Note: the PDK is modified. The flow below ran on IHP SG13G2 with a modified .lib file, in which the cells' delays, pin capacitances and power were randomly rescaled. The results are therefore not those of the original IHP SG13G2. The other PDK files (.lef, .gds, wire RC) are unchanged.

$ cat src/rtl/pipe_stage_reg.sv
// Pipeline stage register with valid/ready handshake, stall, flush and a saturating bubble counter.
// Define PIPE_STAGE_SKID_EN to build a 2-entry skid buffer instead of the single-entry stage.
module pipe_stage_reg #(
  parameter int          DATA_W   = 128,
  parameter logic [31:0] NOP_INST = 32'h00000033,
  parameter int          CNT_W    = 16
) (
  input  logic              clk,
  input  logic              rst_n,
  input  logic              in_valid,
  output logic              in_ready,
  input  logic [31:0]       in_inst,
  input  logic [DATA_W-1:0] in_data,
  input  logic              stall,
  input  logic              flush,
  output logic              out_valid,
  input  logic              out_ready,
  output logic [31:0]       out_inst,
  output logic [DATA_W-1:0] out_data,
  output logic [CNT_W-1:0]  bubble_cnt
);

  localparam logic [1:0] ST_EMPTY = 2'd0;
  localparam logic [1:0] ST_ONE   = 2'd1;

  logic [1:0]        state;
  logic [1:0]        state_nxt;
  logic [31:0]       head_inst;
  logic [DATA_W-1:0] head_data;
  logic              push;
  logic              pop;

  assign out_valid = (state != ST_EMPTY);
  assign pop       = out_valid && out_ready && !stall;
  assign push      = in_valid && in_ready;
  assign out_inst  = out_valid ? head_inst : NOP_INST;
  assign out_data  = out_valid ? head_data : '0;

`ifdef PIPE_STAGE_SKID_EN
  localparam logic [1:0] ST_TWO = 2'd2;

  logic [31:0]       tail_inst;
  logic [DATA_W-1:0] tail_data;
  logic              room_q;

  // Room for another entry is registered from the next state; stall and reset still gate it at once.
  assign in_ready = room_q && !stall && rst_n;

  always_comb begin
    state_nxt = state;
    if (flush) begin
      state_nxt = ST_EMPTY;
    end else begin
      case (state)
        ST_EMPTY: if (push) state_nxt = ST_ONE;
        ST_ONE: begin
          if (push && !pop)      state_nxt = ST_TWO;
          else if (pop && !push) state_nxt = ST_EMPTY;
        end
        ST_TWO:   if (pop) state_nxt = ST_ONE;
        default:  state_nxt = ST_EMPTY;
      endcase
    end
  end

  always_ff @(posedge clk or negedge rst_n) begin
    if (!rst_n) begin
      state  <= ST_EMPTY;
      room_q <= 1'b1;
    end else begin
      state  <= state_nxt;
      room_q <= (state_nxt != ST_TWO);
    end
  end

  always_ff @(posedge clk) begin
    if (!flush) begin
      case (state)
        ST_EMPTY: begin
          if (push) begin
            head_inst <= in_inst;
            head_data <= in_data;
          end
        end
        ST_ONE: begin
          if (push && pop) begin
            head_inst <= in_inst;
            head_data <= in_data;
          end else if (push) begin
            tail_inst <= in_inst;
            tail_data <= in_data;
          end
        end
        ST_TWO: begin
          if (pop) begin
            head_inst <= tail_inst;
            head_data <= tail_data;
          end
        end
        default: ;
      endcase
    end
  end
`else
  // A full stage only accepts a new entry when its current one drains the same cycle.
  assign in_ready = (!out_valid || out_ready) && !stall && rst_n;

  always_comb begin
    state_nxt = state;
    if (flush)     state_nxt = ST_EMPTY;
    else if (push) state_nxt = ST_ONE;
    else if (pop)  state_nxt = ST_EMPTY;
  end

  always_ff @(posedge clk or negedge rst_n) begin
    if (!rst_n) state <= ST_EMPTY;
    else        state <= state_nxt;
  end

  always_ff @(posedge clk) begin
    if (!flush && push) begin
      head_inst <= in_inst;
      head_data <= in_data;
    end
  end
`endif

  always_ff @(posedge clk or negedge rst_n) begin
    if (!rst_n) begin
      bubble_cnt <= '0;
    end else if (!out_valid && out_ready && !stall && (bubble_cnt != {CNT_W{1'b1}})) begin
      bubble_cnt <= bubble_cnt + 1'b1;
    end
  end

endmodule

$ cat config.mk
export PLATFORM = ihp-sg13g2
export DESIGN_NAME = pipe_stage_reg
export DESIGN_NICKNAME = d
export VERILOG_FILES = /design/src/rtl/pipe_stage_reg.sv
export SDC_FILE = /design/constraint.sdc
export NUM_CORES = 1
export LEC_CHECK = 0
export BUFFER_PORTS_ARGS = -buffer_cell sg13g2_buf_2
export CELL_PAD_IN_SITES_DETAIL_PLACEMENT = 1
export CELL_PAD_IN_SITES_GLOBAL_PLACEMENT = 1
export CORE_AREA = 20 20 173 289
export DETAILED_ROUTE_END_ITERATION = 8
export DIE_AREA = 0 0 193 309
export LIB_FILES = /design/modified/sg13g2_stdcell_typ_1p20V_25C.lib
export PLACE_DENSITY = 0.87
export SLEW_MARGIN = 0
export SYNTH_ARGS = -nofsm -noshare
export SYNTH_HDL_FRONTEND = slang
export SYNTH_SLANG_ARGS = --single-unit
export TNS_END_PERCENT = 5
$ cat constraint.sdc
create_clock -name clk -period 0.8 [get_ports clk]
set_clock_uncertainty 0.05 [all_clocks]
set_input_delay 0.08 -clock clk [delete_from_list [all_inputs] [get_ports clk]]
set_output_delay 0.08 -clock clk [all_outputs]
set_load 0.02 [all_outputs]
$ cat ihp-sg13g2_excerpts/config.mk
# Some lines of ihp-sg13g2/config.mk
# The design's config.mk overrides what is set with ?=.
export DONT_USE_CELLS += \
sg13g2_lgcp_1 \
sg13g2_sighold \
sg13g2_slgcp_1 \
sg13g2_dfrbp_2
export CORE_MARGIN ?= 17.5
export PLACE_DENSITY ?= 0.65
export MIN_ROUTING_LAYER    ?= Metal2
export MAX_ROUTING_LAYER    ?= Metal5
$ cat ihp-sg13g2_excerpts/tech.lef
# Some lines of ihp-sg13g2/lef/sg13g2_tech.lef
LAYER Metal1
  TYPE ROUTING ;
  DIRECTION HORIZONTAL ;
  PITCH 0.42 ;
  WIDTH 0.16 ;
END Metal1
LAYER Metal2
  TYPE ROUTING ;
  DIRECTION VERTICAL ;
  PITCH 0.48 ;
  WIDTH 0.20 ;
END Metal2
LAYER Metal3
  TYPE ROUTING ;
  DIRECTION HORIZONTAL ;
  PITCH 0.42 ;
  WIDTH 0.20 ;
END Metal3
LAYER Metal4
  TYPE ROUTING ;
  DIRECTION VERTICAL ;
  PITCH 0.48 ;
  WIDTH 0.20 ;
END Metal4
LAYER Metal5
  TYPE ROUTING ;
  DIRECTION HORIZONTAL ;
  PITCH 0.42 ;
  WIDTH 0.20 ;
END Metal5
# Some lines of ihp-sg13g2/lef/sg13g2_stdcell.lef
SITE CoreSite
  CLASS CORE ;
  SIZE 0.48 BY 3.78 ;
END CoreSite
$ cat ihp-sg13g2_excerpts/setRC.tcl
# Some lines of ihp-sg13g2/setRC.tcl
# kohm/um and pF/um, for estimates until the routed wires are extracted.
set_layer_rc -layer Metal2 -resistance 2.53519E-03 -capacitance 1.69121E-04
set_layer_rc -layer Metal3 -resistance 1.54329E-03 -capacitance 1.82832E-04
set_layer_rc -layer Metal4 -resistance 6.31424E-04 -capacitance 1.66454E-04
set_layer_rc -layer Metal5 -resistance 6.84051E-04 -capacitance 8.57431E-05
set_wire_rc -signal -resistance 2.07259E-03 -capacitance 1.73072E-04
set_wire_rc -clock -resistance 2.48603E-03 -capacitance 1.44812E-04
$ cat ihp-sg13g2_excerpts/modified/cells.lib
/* modified .lib (not the original values) */
/* Excerpt of the modified library that the flow read. It holds, for a selection of cell families,
   the type with the most instances after synthesis of the first run. It also covers part of the
   worst setup path after synthesis of the first run. Some of that path's arcs have their delay
   table, with only the index points near the path's slews and loads. Of an arc's conditions, only
   those that set its delay on the path are kept. The other tables are samples, cut to their first
   index points. Everything else is left out. */
/* /design/modified/sg13g2_stdcell_typ_1p20V_25C.lib (modified) */
library (sg13g2_stdcell_typ_1p20V_25C) {
  delay_model : table_lookup;
  capacitive_load_unit (1,pf);
  leakage_power_unit : "1pW";
  time_unit : "1ns";
  voltage_unit : "1V";
  nom_voltage : 1.2;
  power_lut_template (POWER_7x7ds1) {
    variable_1 : input_transition_time;
    variable_2 : total_output_net_capacitance;
  }
  lu_table_template (TIMING_DELAY_7x7ds1) {
    variable_1 : input_net_transition;
    variable_2 : total_output_net_capacitance;
  }
  power_lut_template (passive_POWER_7x1ds1) {
    variable_1 : input_transition_time;
  }
  cell (sg13g2_a21oi_1) {
    area : 9.072;
    cell_leakage_power : 64.1071;
    pin (Y) {
      direction : "output";
      function : "!((A1*A2)+B1)";
      max_capacitance : 0.3;
    }
    pin (A1) {
      direction : "input";
      capacitance : 0.00253169;
    }
    pin (A2) {
      direction : "input";
      capacitance : 0.00256157;
    }
    pin (B1) {
      direction : "input";
      capacitance : 0.00241776;
    }
  }
  cell (sg13g2_a21oi_2) {
    area : 14.5152;
    pin (Y) {
      direction : "output";
      function : "!((A1*A2)+B1)";
      max_capacitance : 0.6;
      timing () {
        related_pin : "A1";
        timing_sense : negative_unate;
        timing_type : combinational;
        cell_rise (TIMING_DELAY_7x7ds1) {
          index_1 ("0.0186, 0.0966");
          index_2 ("0.001, 0.0468, 0.078");
          values ( \
            "0.0358589, 0.149957, 0.225962", \
            "0.0565302, 0.17715, 0.253541" \
          );
        }
      }
    }
    pin (A1) {
      direction : "input";
      capacitance : 0.00488295;
    }
    pin (A2) {
      direction : "input";
      capacitance : 0.00510744;
    }
    pin (B1) {
      direction : "input";
      capacitance : 0.00473769;
    }
  }
  cell (sg13g2_and2_1) {
    area : 9.072;
    cell_leakage_power : 81.1899;
    pin (X) {
      direction : "output";
      function : "(A*B)";
      max_capacitance : 0.3;
      timing () {
        related_pin : "A";
        timing_sense : positive_unate;
        timing_type : combinational;
        cell_rise (TIMING_DELAY_7x7ds1) {
          index_1 ("0.0966, 0.174");
          index_2 ("0.001, 0.0234, 0.039");
          values ( \
            "0.0640167, 0.109359, 0.137717", \
            "0.0777472, 0.123627, 0.152131" \
          );
        }
      }
      internal_power () {
        related_pin : "B";
        rise_power (POWER_7x7ds1) {
          index_1 ("0.0186, 0.0966, 0.174");
          index_2 ("0.001, 0.0234");
          values ( \
            "0.00691326, 0.00726933", \
            "0.00669515, 0.0070139", \
            "0.00665542, 0.00692112" \
          );
        }
      }
    }
    pin (A) {
      direction : "input";
      capacitance : 0.00266969;
    }
    pin (B) {
      direction : "input";
      capacitance : 0.00266293;
    }
  }
  cell (sg13g2_buf_16) {
    area : 45.36;
    cell_leakage_power : 1039.04;
    pin (X) {
      direction : "output";
      function : "A";
      max_capacitance : 4.8;
    }
    pin (A) {
      direction : "input";
      capacitance : 0.0148334;
    }
  }
  cell (sg13g2_buf_8) {
    area : 23.5872;
    pin (X) {
      direction : "output";
      function : "A";
      max_capacitance : 2.4;
      timing () {
        related_pin : "A";
        timing_sense : positive_unate;
        timing_type : combinational;
        cell_rise (TIMING_DELAY_7x7ds1) {
          index_1 ("0.0186, 0.0966, 0.174");
          index_2 ("0.001, 0.1872");
          values ( \
            "0.0581052, 0.133859", \
            "0.0974256, 0.174403", \
            "0.123007, 0.202026" \
          );
        }
      }
    }
    pin (A) {
      direction : "input";
      capacitance : 0.00745223;
    }
  }
  cell (sg13g2_dfrbpq_1) {
    area : 48.9888;
    cell_leakage_power : 428.833;
    pin (Q) {
      direction : "output";
      function : "IQ";
      max_capacitance : 0.3;
      timing () {
        related_pin : "CLK";
        timing_sense : non_unate;
        timing_type : rising_edge;
        cell_fall (TIMING_DELAY_7x7ds1) {
          index_1 ("0.0186, 0.0966");
          index_2 ("0.0234, 0.039, 0.0648");
          values ( \
            "0.140109, 0.1633, 0.201576", \
            "0.165392, 0.188674, 0.22693" \
          );
        }
      }
    }
    pin (CLK) {
      direction : "input";
      capacitance : 0.00268659;
      internal_power () {
        rise_power (passive_POWER_7x1ds1) {
          index_1 ("0.0186, 0.0966");
          values ( \
            "0.00961072, 0.00927463" \
          );
        }
      }
    }
    pin (D) {
      direction : "input";
      capacitance : 0.00137703;
    }
    pin (RESET_B) {
      direction : "input";
      capacitance : 0.00493406;
    }
    ff (IQ,IQN) {
      clear : "RESET_B'";
      clocked_on : "CLK";
      next_state : "D";
    }
  }
  cell (sg13g2_inv_1) {
    area : 5.4432;
    cell_leakage_power : 38.432;
    pin (Y) {
      direction : "output";
      function : "!(A)";
      max_capacitance : 0.3;
      timing () {
        related_pin : "A";
        timing_sense : negative_unate;
        timing_type : combinational;
        cell_rise (TIMING_DELAY_7x7ds1) {
          index_1 ("0.0186, 0.0966, 0.174");
          index_2 ("0.001, 0.0234, 0.039");
          values ( \
            "0.0123388, 0.0509381, 0.0768822", \
            "0.0239, 0.0764274, 0.103405", \
            "0.0296756, 0.096618, 0.126742" \
          );
        }
      }
    }
    pin (A) {
      direction : "input";
      capacitance : 0.00212191;
    }
  }
  cell (sg13g2_mux2_1) {
    area : 18.144;
    cell_leakage_power : 179.827;
    pin (X) {
      direction : "output";
      function : "(!S*A0)+(S*A1)";
      max_capacitance : 0.3;
      timing () {
        related_pin : "S";
        timing_sense : negative_unate;
        timing_type : combinational;
        when : "(A0 * !A1)";
        cell_fall (TIMING_DELAY_7x7ds1) {
          index_1 ("0.0186, 0.0966, 0.174");
          index_2 ("0.001, 0.0234");
          values ( \
            "0.0776199, 0.114623", \
            "0.0963155, 0.133278", \
            "0.108229, 0.145126" \
          );
        }
      }
      internal_power () {
        related_pin : "S";
        rise_power (POWER_7x7ds1) {
          index_1 ("0.0186, 0.0966");
          index_2 ("0.001, 0.0234, 0.039");
          values ( \
            "0.0108014, 0.0112543, 0.011287", \
            "0.0106927, 0.0111226, 0.0111921" \
          );
        }
      }
    }
    pin (A0) {
      direction : "input";
      capacitance : 0.00297519;
    }
    pin (A1) {
      direction : "input";
      capacitance : 0.00308653;
    }
    pin (S) {
      direction : "input";
      capacitance : 0.00540383;
    }
  }
  cell (sg13g2_nand2b_1) {
    area : 9.072;
    cell_leakage_power : 64.309;
    pin (Y) {
      direction : "output";
      function : "!(!A_N*B)";
      max_capacitance : 0.3;
      timing () {
        related_pin : "A_N";
        timing_sense : positive_unate;
        timing_type : combinational;
        cell_rise (TIMING_DELAY_7x7ds1) {
          index_1 ("0.0186, 0.0966");
          index_2 ("0.001, 0.0234");
          values ( \
            "0.0343793, 0.0775916", \
            "0.0563911, 0.0999801" \
          );
        }
      }
    }
    pin (A_N) {
      direction : "input";
      capacitance : 0.00172648;
    }
    pin (B) {
      direction : "input";
      capacitance : 0.00232953;
    }
  }
  cell (sg13g2_nor2_1) {
    area : 7.2576;
    cell_leakage_power : 84.582;
    pin (Y) {
      direction : "output";
      function : "!(A+B)";
      max_capacitance : 0.3;
      timing () {
        related_pin : "A";
        timing_sense : negative_unate;
        timing_type : combinational;
        cell_rise (TIMING_DELAY_7x7ds1) {
          index_1 ("0.0186, 0.0966");
          index_2 ("0.001, 0.0234, 0.039");
          values ( \
            "0.0264272, 0.108938, 0.165498", \
            "0.0413347, 0.128545, 0.185296" \
          );
        }
      }
    }
    pin (A) {
      direction : "input";
      capacitance : 0.00243254;
    }
    pin (B) {
      direction : "input";
      capacitance : 0.00233525;
    }
  }
  cell (sg13g2_o21ai_1) {
    area : 9.072;
    cell_leakage_power : 82.316;
    pin (Y) {
      direction : "output";
      function : "!((A1+A2)*B1)";
      max_capacitance : 0.3;
      timing () {
        related_pin : "A1";
        timing_sense : negative_unate;
        timing_type : combinational;
        cell_rise (TIMING_DELAY_7x7ds1) {
          index_1 ("0.0186, 0.0966, 0.174");
          index_2 ("0.001, 0.0234, 0.039");
          values ( \
            "0.0561469, 0.187847, 0.278027", \
            "0.0800926, 0.215067, 0.305484", \
            "0.0956626, 0.238363, 0.329111" \
          );
        }
      }
    }
    pin (A1) {
      direction : "input";
      capacitance : 0.00320297;
    }
    pin (A2) {
      direction : "input";
      capacitance : 0.00317357;
    }
    pin (B1) {
      direction : "input";
      capacitance : 0.00304915;
    }
  }
  cell (sg13g2_or3_1) {
    area : 12.7008;
    cell_leakage_power : 73.1538;
    pin (X) {
      direction : "output";
      function : "(A+B+C)";
      max_capacitance : 0.3;
      timing () {
        related_pin : "A";
        timing_sense : positive_unate;
        timing_type : combinational;
        cell_rise (TIMING_DELAY_7x7ds1) {
          index_1 ("0.0186, 0.0966");
          index_2 ("0.001, 0.0234, 0.039");
          values ( \
            "0.0626197, 0.128231, 0.17063", \
            "0.102279, 0.168273, 0.210633" \
          );
        }
      }
    }
    pin (A) {
      direction : "input";
      capacitance : 0.00264611;
    }
    pin (B) {
      direction : "input";
      capacitance : 0.00257818;
    }
    pin (C) {
      direction : "input";
      capacitance : 0.00245114;
    }
  }
  cell (sg13g2_tiehi) {
    area : 7.2576;
    cell_leakage_power : 33.6783;
    pin (L_HI) {
      direction : "output";
      function : "1";
    }
  }
  cell (sg13g2_xnor2_1) {
    area : 14.5152;
    cell_leakage_power : 186.976;
    pin (Y) {
      direction : "output";
      function : "!(A^B)";
      max_capacitance : 0.3;
      timing () {
        related_pin : "A";
        timing_sense : non_unate;
        timing_type : combinational;
        cell_rise (TIMING_DELAY_7x7ds1) {
          index_1 ("0.0186, 0.0966, 0.174");
          index_2 ("0.001, 0.0234, 0.039");
          values ( \
            "0.0348135, 0.119306, 0.176862", \
            "0.0524402, 0.139893, 0.197683", \
            "0.0633902, 0.157675, 0.215964" \
          );
        }
      }
    }
    pin (A) {
      direction : "input";
      capacitance : 0.00427256;
    }
    pin (B) {
      direction : "input";
      capacitance : 0.00386712;
    }
  }
}
# results with the modified .lib
Cells and area after synthesis of the first run, for the excerpt's cell types
{ "synth_cells_by_type": {"columns": ["lib_cell", "count", "total_area_um2"], "rows": [
  ["dfrbpq_1", 177, 8671.0],
  ["mux2_1", 164, 2975.6],
  ["and2_1", 163, 1478.7],
  ["buf_16", 18, 816.5],
  ["a21oi_1", 7, 63.5],
  ["nand2b_1", 7, 63.5],
  ["nor2_1", 6, 43.5],
  ["inv_1", 6, 32.7],
  ["xnor2_1", 4, 58.1],
  ["o21ai_1", 3, 27.2],
  ["buf_8", 2, 47.2],
  ["a21oi_2", 1, 14.5],
  ["or3_1", 1, 12.7],
  ["tiehi", 1, 7.3],
  ["other types (15)", 49, 488.1],
  ["total", 609, 14800.1]
]} }

Cell delays on the worst setup path before layout of the first run
No wires, ideal clock.
{ "synth_path_start": {"path_type": "flip-flop to flip-flop", "launch_clock_arrival_ns": 0.0000} }
{ "synth_path_arcs": {"columns": ["lib_cell", "pins", "edge_in_out", "in_slew_ns", "load_pF", "arc_delay_ns"], "rows": [
  ["dfrbpq_1", "CLK to Q", "rise to fall", 0.0000, 0.0273, 0.1399],
  ["buf_8", "A to X", "fall to fall", 0.0606, 0.0175, 0.0924],
  ["a21oi_2", "A1 to Y", "fall to rise", 0.0245, 0.0227, 0.0917],
  ["and2_1", "A to X", "rise to rise", 0.1002, 0.0076, 0.0780],
  ["buf_8", "A to X", "rise to rise", 0.0301, 0.0302, 0.0758],
  ["buf_16", "A to X", "rise to rise", 0.0301, 0.1261, 0.0898],
  ["buf_16", "A to X", "rise to rise", 0.0471, 0.0545, 0.0836],
  ["mux2_1", "S to X", "rise to fall", 0.0298, 0.0014, 0.0810]
]} }
{ "synth_path_end": {"arrival_ns": 0.7322, "required_time_ns": 0.6718, "slack_ns": -0.0603} }

# results with the modified .lib
==> impl_results.md, run 1 <==
* Initial DRC Count at 592
* Biggest cell delay along the critical path at between 150 and 200 ps
* Routed vias at 7,896
* NumNets Final at roughly 1,600
* Site row count at 70
* Share of power burned in registers at between 40% and 50%
* Total CTS buffers at 49
* Maximum vdd drop at about 0.016 V
* Crit path from: state[0]$_DFFE_PN0P_
* Critical path cell sequence: buf_16 > buf_16 > buf_16 > and2_2 > buf_8
* Compound-gate portion of the synthesized area at less than 1%
* Synth area leader: dfrbpq_1
* Crit share post-route at 136%
* Simple-gate share of the synthesized area at between 10 and 15%
* FF-to-FF End: head_inst[1]$_DFFE_PP_
* Syn-to-layout area delta at 82.9%
* WP data required at approximately 670 ps
* Routed Antenna Nets at 0
* Final Hold Violating Endpoints at 0
* I/O pin count at ~340
* Seq/Total Area, Yosys at approximately three fifths
* Clock group share of total power at roughly a third
* Most frequent cells in the layout: 240 x buf_8, 188 x buf_2, 164 x mux2_1, 164 x dlygate4sd3_1, 163 x dfrbpq_1
* Ratio of cells with drive above 1 in the final layout at roughly two fifths
* PortBufs at between 300 and 400
* Clock Tree Buf Depth at 3
* YS warnings at 1
* Placed inst area at 18,800 um^2
* Worst-margin pin slew at roughly 240 ps
* # DRC at 0
* Vias in the first global route at ~8,400
* RSZ-0062 raised after global routing: true
* Violated checks: fanout limit, setup timing
* Pwr dens at between 1000 and 1500 nW/um^2
* Fillers at about 2,200
* Most common cell after layout, fill and taps aside: buf_8
* Initial DRT Pass Iterations at 4
* Clk sinks at around 180
* Routability cong. at 0.576
* Syn Inst Count at between 600 and 700
* Core Area at between 40,000 and 50,000 um^2
* Mean Syn Cell Area at 24.3 um^2
* Synth top area share at around three fifths
* Psw at 5.85 mW
* Clock Latency Late Sink at around 370 ps
* Hold slack at 30.2 ps
* CTS tree: done
* Overflow after GRT at 0
* Crit-path max FO at 8
* Gr usage total at approximately 12%
* Cell internal pwr at ~22 mW
* Fmax at about 920 MHz
* Max-Cap Viols at 0
* Status: finished with violations
* Post-synthesis cell type count at 29
* # Taps at 0
* CP Launch Type: flip-flop
* CP Capture Type: output port
* Place WS at -272 ps
* Sw Ratio at about a fifth
* CTS root buffer: buf_8
* Mapped Area at between 10,000 and 15,000 um^2
* H-tree levels at 5
* Clock transition at path regs at around 30 ps
* Vias/cell at 5.65
* Routed WL per cell at between 40 and 50 um
* Number of cells on the worst reg-to-reg path at 8
* Comb power frac at between 10% and 20%
* Final Power at 28.0 mW
* Initial Util at between 30% and 40%
* Die Height at 309 um
* Die Width at approximately 190 um
* Antenna violations before repair at 0
* Worst slew margin at roughly 90%
* Largest net degree at the start of global routing at 17
* First-pass GRT wire length at around 79,000 um
* Mux contribution to synthesized area at between 20% and 30%
* Hpwl dp at 30,900 um
* Post-synthesis register bit count at around 180
* Combinational family with the most area after synthesis: multiplexers
* Setup violators final at between 300 and 400
* Most used cell, CP: buf_16
* Max-fanout violation count at 1
* Setup TNS at -68,720 ps
* Slowest CP cell: dfrbpq_2
* Worst setup endpoint: out_data[48]
* Die Area at 59,600 um^2
* Fin crit period at about 1100 ps
* WP data arrival at 960 ps
* Detailed Route WL at 59,500 um
* Antenna cells at 0
* Hold buffer count at CTS at between 150 and 200
* Hold Crit Class: in -> reg
* Critical path class: reg -> out
* Final Slew Violations at 0
* Final instance area at approximately 27,000 um^2
* R2R Path Start: state[0]$_DFFE_PN0P_
* Post-synthesis xor/xnor area fraction at less than 1%
* Hold path start: flush
* Post-route setup slack at -286 ps
* Reg2Reg Setup Slack at -280 ps
* Synth area leaders: dfrbpq_1 59%, mux2_1 20%, and2_1 10%
* Leak at 701 nW
[final cells by class]
type                    count  area, um^2  area share, %
multi-input cells         384        5130           18.9
clock buffers              64        1720           6.36
inverters                   6        32.7          0.121
flip-flops and latches    177        8700           32.1
tie cells                 160        1160           4.29
repair buffers            607       10300           38.2
[power by group through the flow]
stage / sequential, mW / combinational [mW] / clock [mW]
floorplan: 13.2 / 1.86 / 0
global placement: 13.3 / 2.73 / 0
detailed placement: 13.4 / 2.82 / 0
CTS: 13.4 / 4.32 / 9.45
global route: 13.7 / 5.06 / 10.1
finish: 13.6 / 4.82 / 9.63
[flip-flops by register name, summed over array words and instances (netlist names)]
register	flops
bubble_cnt	16
head_data	128
head_inst	32
state	1
[repair_timing]
item / in CTS / in global routing
setup buffers: 1 / 2
pin swaps: 2 / 4
gates resized for setup: 352 / 71
hold endpoints to repair: 180 / 1
cloned: 0 / 0
endpoints found under the setup margin: 342 / 349
[critical path: cells and delay by family (launching register included)]
kind	cells	cell delay [ps]
buffers and inverters	4	340
DFF	1	160
and+or+nand+nor	1	80
[how the worst min path moves through the flow]
| stage | slack [ps] | cells past startpoint | to |
|---|---|---|---|
| 2_1_floorplan | 90 | 0 | bubble_cnt[0]$_DFFE_PN0P_ |
| 3_3_place_gp | 130 | 1 | bubble_cnt[9]$_DFFE_PN0P_ |
| 3_5_place_dp | 140 | 1 | bubble_cnt[9]$_DFFE_PN0P_ |
| 4_1_cts | 9 | 5 | head_data[114]$_DFFE_PP_ |
| 5_1_grt | 9 | 5 | head_data[114]$_DFFE_PP_ |
| 6_report | 30 | 5 | head_data[114]$_DFFE_PP_ |
[metrics by stage]
step,cells,utilization [%]
floorplan,768,-
global placement,1167,46.5
detailed placement,1167,46.5
CTS,1396,66.0
global route,1398,67.0
finish,1398,67.0
[kinds of logic after synthesis]
kind of cell    Yosys count
compound gates           11
xor+xnor                  6
buf+inv                  47
flops                   177
mux                     164
other cells               1
simple gates            203
[layer usage]
layer / up-vias / track usage [%] / wire, um
Metal1: 3596 / - / -
Metal2: 4034 / 35.4 / 35000
Metal3: 266 / 15.9 / 21900
Metal4: 0 / 0.760 / 2590
Metal5: - / 0 / 0
[cells in the mapped netlist]
library cell / n
tiehi: 1
a21oi_2: 1
or3_1: 1
nor2_1: 6
buf_2: 12
and3_1: 2
nor4_2: 1
buf_16: 18
and2_2: 1
and2_1: 163
mux2_1: 164
nand3_1: 5
nand2b_1: 7
buf_4: 1
o21ai_1: 3
buf_8: 2
nand4_1: 5
and4_1: 2
inv_1: 6
a21oi_1: 7
dfrbpq_1: 177
xor2_1: 2
nand2_1: 6
xnor2_1: 4
buf_1: 8
nand3b_1: 1
nor3_1: 1
nor2b_1: 1
nor3_2: 1
Power figures use the tool's default switching activity.
==> run 2, diff against run 1 <==
Settings changed: CTS_BUF_LIST set to sg13g2_buf_8.
# results with the modified .lib
==> impl_results.md, run 2 (synthesized netlist as in run 1, its figures left out) <==
* Slowest CP cell: dfrbpq_2
* First-pass GRT wire length at 76,800 um
* Worst Hold End: bubble_cnt[8]$_DFFE_PN0P_
* Largest net degree at the start of global routing at 17
* Die Height at 309 um
* Crit share post-route at 130%
* Status: finished with violations
* Vias/cell at between 5 and 6
* # DRC at 0
* Hold buffer count at CTS at roughly 160
* Gr usage total at 12.3%
* Most common cell after layout, fill and taps aside: buf_8
* Fin crit period at between 1000 and 1500 ps
* Routability cong. at roughly 0.58
* R2R Path Start: state[0]$_DFFE_PN0P_
* Max-Cap Viols at 0
* Clock Tree Buf Depth at 3
* CP Capture Type: output port
* Sequential standard cell area at slightly below 9000 um^2
* Setup violators final at around 330
* Antenna cells at 0
* Die Area at roughly 60,000 um^2
* Max reg flops at approximately 130
* Biggest cell delay along the critical path at 150 ps
* CTS tree: done
* RSZ-0062 raised after global routing: true
* Critical path class: reg -> out
* Metal2 Wirelength at 33,600 um
* Reg2Reg Setup Slack at -200 ps
* # Taps at 0
* Number of cells on the worst reg-to-reg path at 7
* Clock transition at path regs at roughly 30 ps
* Worst slew margin at between 90 and 100%
* Fillers at roughly 2,300
* Most frequent cells in the layout: 257 x buf_8, 191 x buf_2, 176 x dfrbpq_1, 164 x mux2_1, 161 x dlygate4sd3_1
* Fmax at around 960 MHz
* Hold path start: stall
* Initial DRT Pass Iterations at 5
* Core Area at around 40,000 um^2
* WP buf/inv at 4
* Detailed Route WL at between 50,000 and 60,000 um
* Leak at 706 nW
* Die Width at around 190 um
* Final Slew Violations at 0
* NumNets Final at between 1,500 and 2,000
* Hold slack at around 15 ps
* CP Launch Type: flip-flop
* Clock Latency Late Sink at between 300 and 400 ps
* Initial Util at a little over a third
* Pwr dens at just under 1000 nW/um^2
* Post-route setup slack at -238 ps
* Routed vias at between 7,000 and 8,000
* CP delay by family, top: buffers and inverters
* Antenna violations before repair at 0
* Worst-margin pin slew at between 200 and 250 ps
* Crit-path max FO at 8
* Largest Register: head_data
* Critical path cell sequence: buf_16 > buf_8 > buf_8 > and2_1 > buf_8
* Largest regs: head_data: 128 flops, head_inst: 32 flops, bubble_cnt: 16 flops
* Area of the multi-input gates at 5150 um^2
* Worst path depth at 5
* Metal4 Wirelength at 3400 um
* Ratio of cells with drive above 1 in the final layout at roughly two fifths
* Vias in the first global route at 8,334
* Hpwl dp at between 30,000 and 40,000 um
* WP data arrival at 910 ps
* Metal3 routed WL at roughly 21,000 um
* Max-fanout violation count at 1
* Violated checks: fanout limit, setup timing
* Hold Crit Class: in -> reg
* I/O pin count at 344
* Initial DRC Count at about 490
* Setup TNS at -45,860 ps
* Routed WL per cell at 41.9 um
* Most used cell, CP: buf_8
* Hold path depth at 5
* CTS root buffer: buf_8
* Routed Antenna Nets at 0
* Site row count at 70
* PortBufs at between 300 and 400
* Clk sinks at between 150 and 200
* WP data required at between 600 and 700 ps
* Final Hold Violating Endpoints at 0
* Total CTS buffers at 49
* Maximum vdd drop at around 0.021 V
* H-tree levels at 5
* FF-to-FF End: head_data[38]$_DFFE_PP_
* Syn-to-layout area delta at 78.8%
* Overflow after GRT at 0
run 2: worst max path at each step:
stage | start | endpoint | slack [ps]
after global placement | stall | head_data[57]$_DFFE_PP_ | -260
after global routing | state[0]$_DFFE_PN0P_ | out_data[13] | -320
after CTS | state[0]$_DFFE_PN0P_ | out_data[74] | -240
after detailed placement | stall | head_data[53]$_DFFE_PP_ | -270
after floorplan | state[0]$_DFFE_PN0P_ | head_data[126]$_DFFE_PP_ | -40
final | state[0]$_DFFE_PN0P_ | out_data[13] | -240
run 2: worst register-to-register path: cells and delay by family, from the launching register on:
family,cells,stage delay (ps)
flops,1,150
mux,1,110
compound gates,1,70
simple gates,1,120
buf+inv,4,430
run 2: power breakdown:
part / total (mW) / internal, mW / switching [mW]
sequential: 13.5 / 12.6 / 0.988
combinational: 4.66 / 2.96 / 1.69
clock: 7.39 / 4.51 / 2.87
total: 25.6 / 20.0 / 5.56
run 2: metrics by stage:
step | power, mW | setup slack, ps | area, um^2 | utilization (%) | cells
3_3_place_gp | 16.1 | -261 | 18800 | 46.5 | 1167
3_5_place_dp | 16.2 | -272 | 18800 | 46.5 | 1167
6_report | 25.6 | -238 | 26500 | 65.5 | 1394
4_1_cts | 24.6 | -241 | 25900 | 64.1 | 1392
5_1_grt | 26.4 | -316 | 26500 | 65.5 | 1394
2_1_floorplan | 15.0 | -44.8 | 16000 | - | 768
run 2: repair_timing:
action                     CTS  global route
setup endpoints to repair  334           337
pin swaps                    3             5
gates cloned                 0             0
setup buffers                0             2
resized for setup          326            95
hold endpoints to repair   169             6
run 2: area by class of cell:
cell class              count  share of cell area [%]
multi-input cells         384                    19.5
repair buffers            603                    38.6
inverters                   6                   0.123
clock inverters            15                   0.309
clock buffers              49                    4.37
tie cells                 160                    4.39
flip-flops and latches    177                    32.8
run 2: layer usage:
layer	track usage, %	vias to the layer above	share of wire, %
Metal5	0	-	0
Metal4	1.69	0	5.8
Metal3	15.5	285	37
Metal2	34.0	3942	58
Metal1	-	3590	-
==> run 3, diff against run 2 <==
==> constraint.sdc (replaced) <==
create_clock -name clk -period 0.8 [get_ports clk]
set_clock_uncertainty 0.05 [all_clocks]
set_input_delay 0.12 -clock clk [delete_from_list [all_inputs] [get_ports clk]]
set_output_delay 0.12 -clock clk [all_outputs]
set_load 0.02 [all_outputs]
# results with the modified .lib
==> impl_results.md, run 3 (synthesized netlist as in run 1, its figures left out) <==
* CTS tree: done
* Critical path class: reg -> out
* Post-route setup slack at -303 ps
* Initial Util at a little over a third
* CP delay by family, top: buffers and inverters
* Status: finished with violations
* Violated checks: fanout limit, setup timing
* PortBufs at 343
* CTS root buffer: buf_8
* WP buf/inv at 4
* Critical path cell sequence: buf_1 > buf_8 > buf_8 > and2_1 > buf_2
* Crit share post-route at 138%
* Largest regs: head_data: 128 flops, head_inst: 32 flops, bubble_cnt: 16 flops
* Antenna cells at 0
* Max-fanout violation count at 1
* Clk sinks at roughly 180
* H-tree levels at 5
* Fin crit period at between 1000 and 1500 ps
* Routed WL per cell at ~41 um
* Clock Tree Buf Depth at 3
* NumNets Final at between 1,500 and 2,000
* Clock Latency Late Sink at between 300 and 400 ps
* Sequential standard cell area at between 8000 and 9000 um^2
* Finished Core Util at between 60 and 70%
* Finished Layout Cells at between 1,000 and 1,500
* Crit-path max FO at 6
* # DRC at 0
* Metal4 Wirelength at roughly 2800 um
* Gr usage total at between 10% and 20%
* Max-Cap Viols at 0
* Fillers at ~2,200
* Routability cong. at 0.585
* WP data arrival at 930 ps
* # Taps at 0
* Biggest cell delay along the critical path at 180 ps
* Initial DRC Count at approximately 430
* Most frequent cells in the layout: 259 x buf_8, 195 x buf_2, 165 x dfrbpq_1, 164 x mux2_1, 162 x dlygate4sd3_1
* Die Width at between 150 and 200 um
* Largest net degree at the start of global routing at 17
* Syn-to-layout area delta at 79.6%
* Core Area at just over 40,000 um^2
* Most used cell, CP: buf_8
* CP Launch Type: flip-flop
* Final Slew Violations at 0
* Initial DRT Pass Iterations at 4
* Placed insts at around 1,200
* Routed Antenna Nets at 0
* Setup violators final at around 350
* Vias in the first global route at around 8,400
* Vias/cell at between 5 and 6
* Worst-margin pin slew at between 200 and 300 ps
* CP Capture Type: output port
* Worst slew margin at 89.5%
* Area of the multi-input gates at about 5100 um^2
* Largest Register: head_data
* I/O pin count at ~340
* Slowest CP cell: dfrbpq_2
* Hold Crit Class: in -> reg
* Metal3 routed WL at 21,500 um
* Die Area at roughly 60,000 um^2
* Antenna violations before repair at 0
* Maximum vdd drop at just under 0.02 V
* Clock transition at path regs at around 30 ps
* Max reg flops at roughly 130
* RSZ-0062 raised after global routing: true
* Pwr dens at 963 nW/um^2
* WP data required at 630 ps
* Detailed Route WL at ~58,000 um
* Total CTS buffers at 49
* Hpwl dp at 30,900 um
* Metal2 Wirelength at roughly 33,000 um
* Final Hold Violating Endpoints at 0
* Die Height at between 300 and 400 um
* Fmax at 907 MHz
* First-pass GRT wire length at around 75,000 um
* Routed vias at about 7,700
* Site row count at 70
* Overflow after GRT at 0
* Most common cell after layout, fill and taps aside: buf_8
* Ratio of cells with drive above 1 in the final layout at roughly two fifths
* Leak at ~710 nW
==> run 3: changes by cell type in the layout (fill, tap and decap cells not counted), sizes merged <==
cell	change
buf	+4
dlygate4sd3	+1
==> run 3: what timing repair did <==
item,CTS,global route
setup endpoints to repair,335,353
hold endpoints to repair,162,0
pin swaps,10,2
resized for setup,322,106
hold buffers,162,0
setup buffers,4,4
==> run 3: worst register-to-register path: stages, from the launching register on <==
cell      delay [ps]
dfrbpq_2         170
buf_1            100
buf_8             90
a21oi_2           60
and2_2           120
buf_8            100
buf_4            120
buf_2            110
mux2_1           100
==> run 3: final cells by class <==
cell class	instances	area share (%)
Sequential cell	177	32.7
Multi-Input combinational cell	384	19.3
Clock buffer	49	4.35
Clock inverter	15	0.307
Inverter	6	0.123
Timing Repair Buffer	608	38.8
Tie cell	160	4.37
==> run 3: through the flow <==
step	setup TNS, ps	cell area (um^2)	power [mW]	hold slack (ps)	setup slack [ps]
CTS	-60610	25800	24.6	2.27	-291
finish	-72490	26600	25.6	53.6	-303
detailed placement	-39530	18800	16.2	134	-272
global route	-91290	26600	26.5	24.4	-366
floorplan	-6960	16000	15.0	133	-44.8
global placement	-37010	18800	16.1	130	-257
==> run 3: power by group <==
group	internal (mW)	switching [mW]	total, mW
sequential	12.6	0.987	13.6
clock	4.51	2.80	7.31
combinational	3.06	1.67	4.74
==> run 3: metal layers <==
layer	track usage [%]	share of wire, %
Metal5	0	0.012
Metal3	15.8	37
Metal2	32.6	58
Metal4	1.21	4.9
==> run 3: worst paths after layout <==
kind | slack (ps) | endpoint | from | cells past startpoint
worst max-delay path | -300 | out_data[4] | state[0]$_DFFE_PN0P_ | 5
worst min-delay path | 50 | bubble_cnt[9]$_DFFE_PN0P_ | stall | 5
worst max register to register | -290 | head_data[32]$_DFFE_PP_ | state[0]$_DFFE_PN0P_ | 8
worst min register to register | 140 | bubble_cnt[9]$_DFFE_PN0P_ | bubble_cnt[9]$_DFFE_PN0P_ | 1
max in group asynchronous | -10 | bubble_cnt[2]$_DFFE_PN0P_ | rst_n | 4
min in group asynchronous | 400 | bubble_cnt[13]$_DFFE_PN0P_ | rst_n | 3
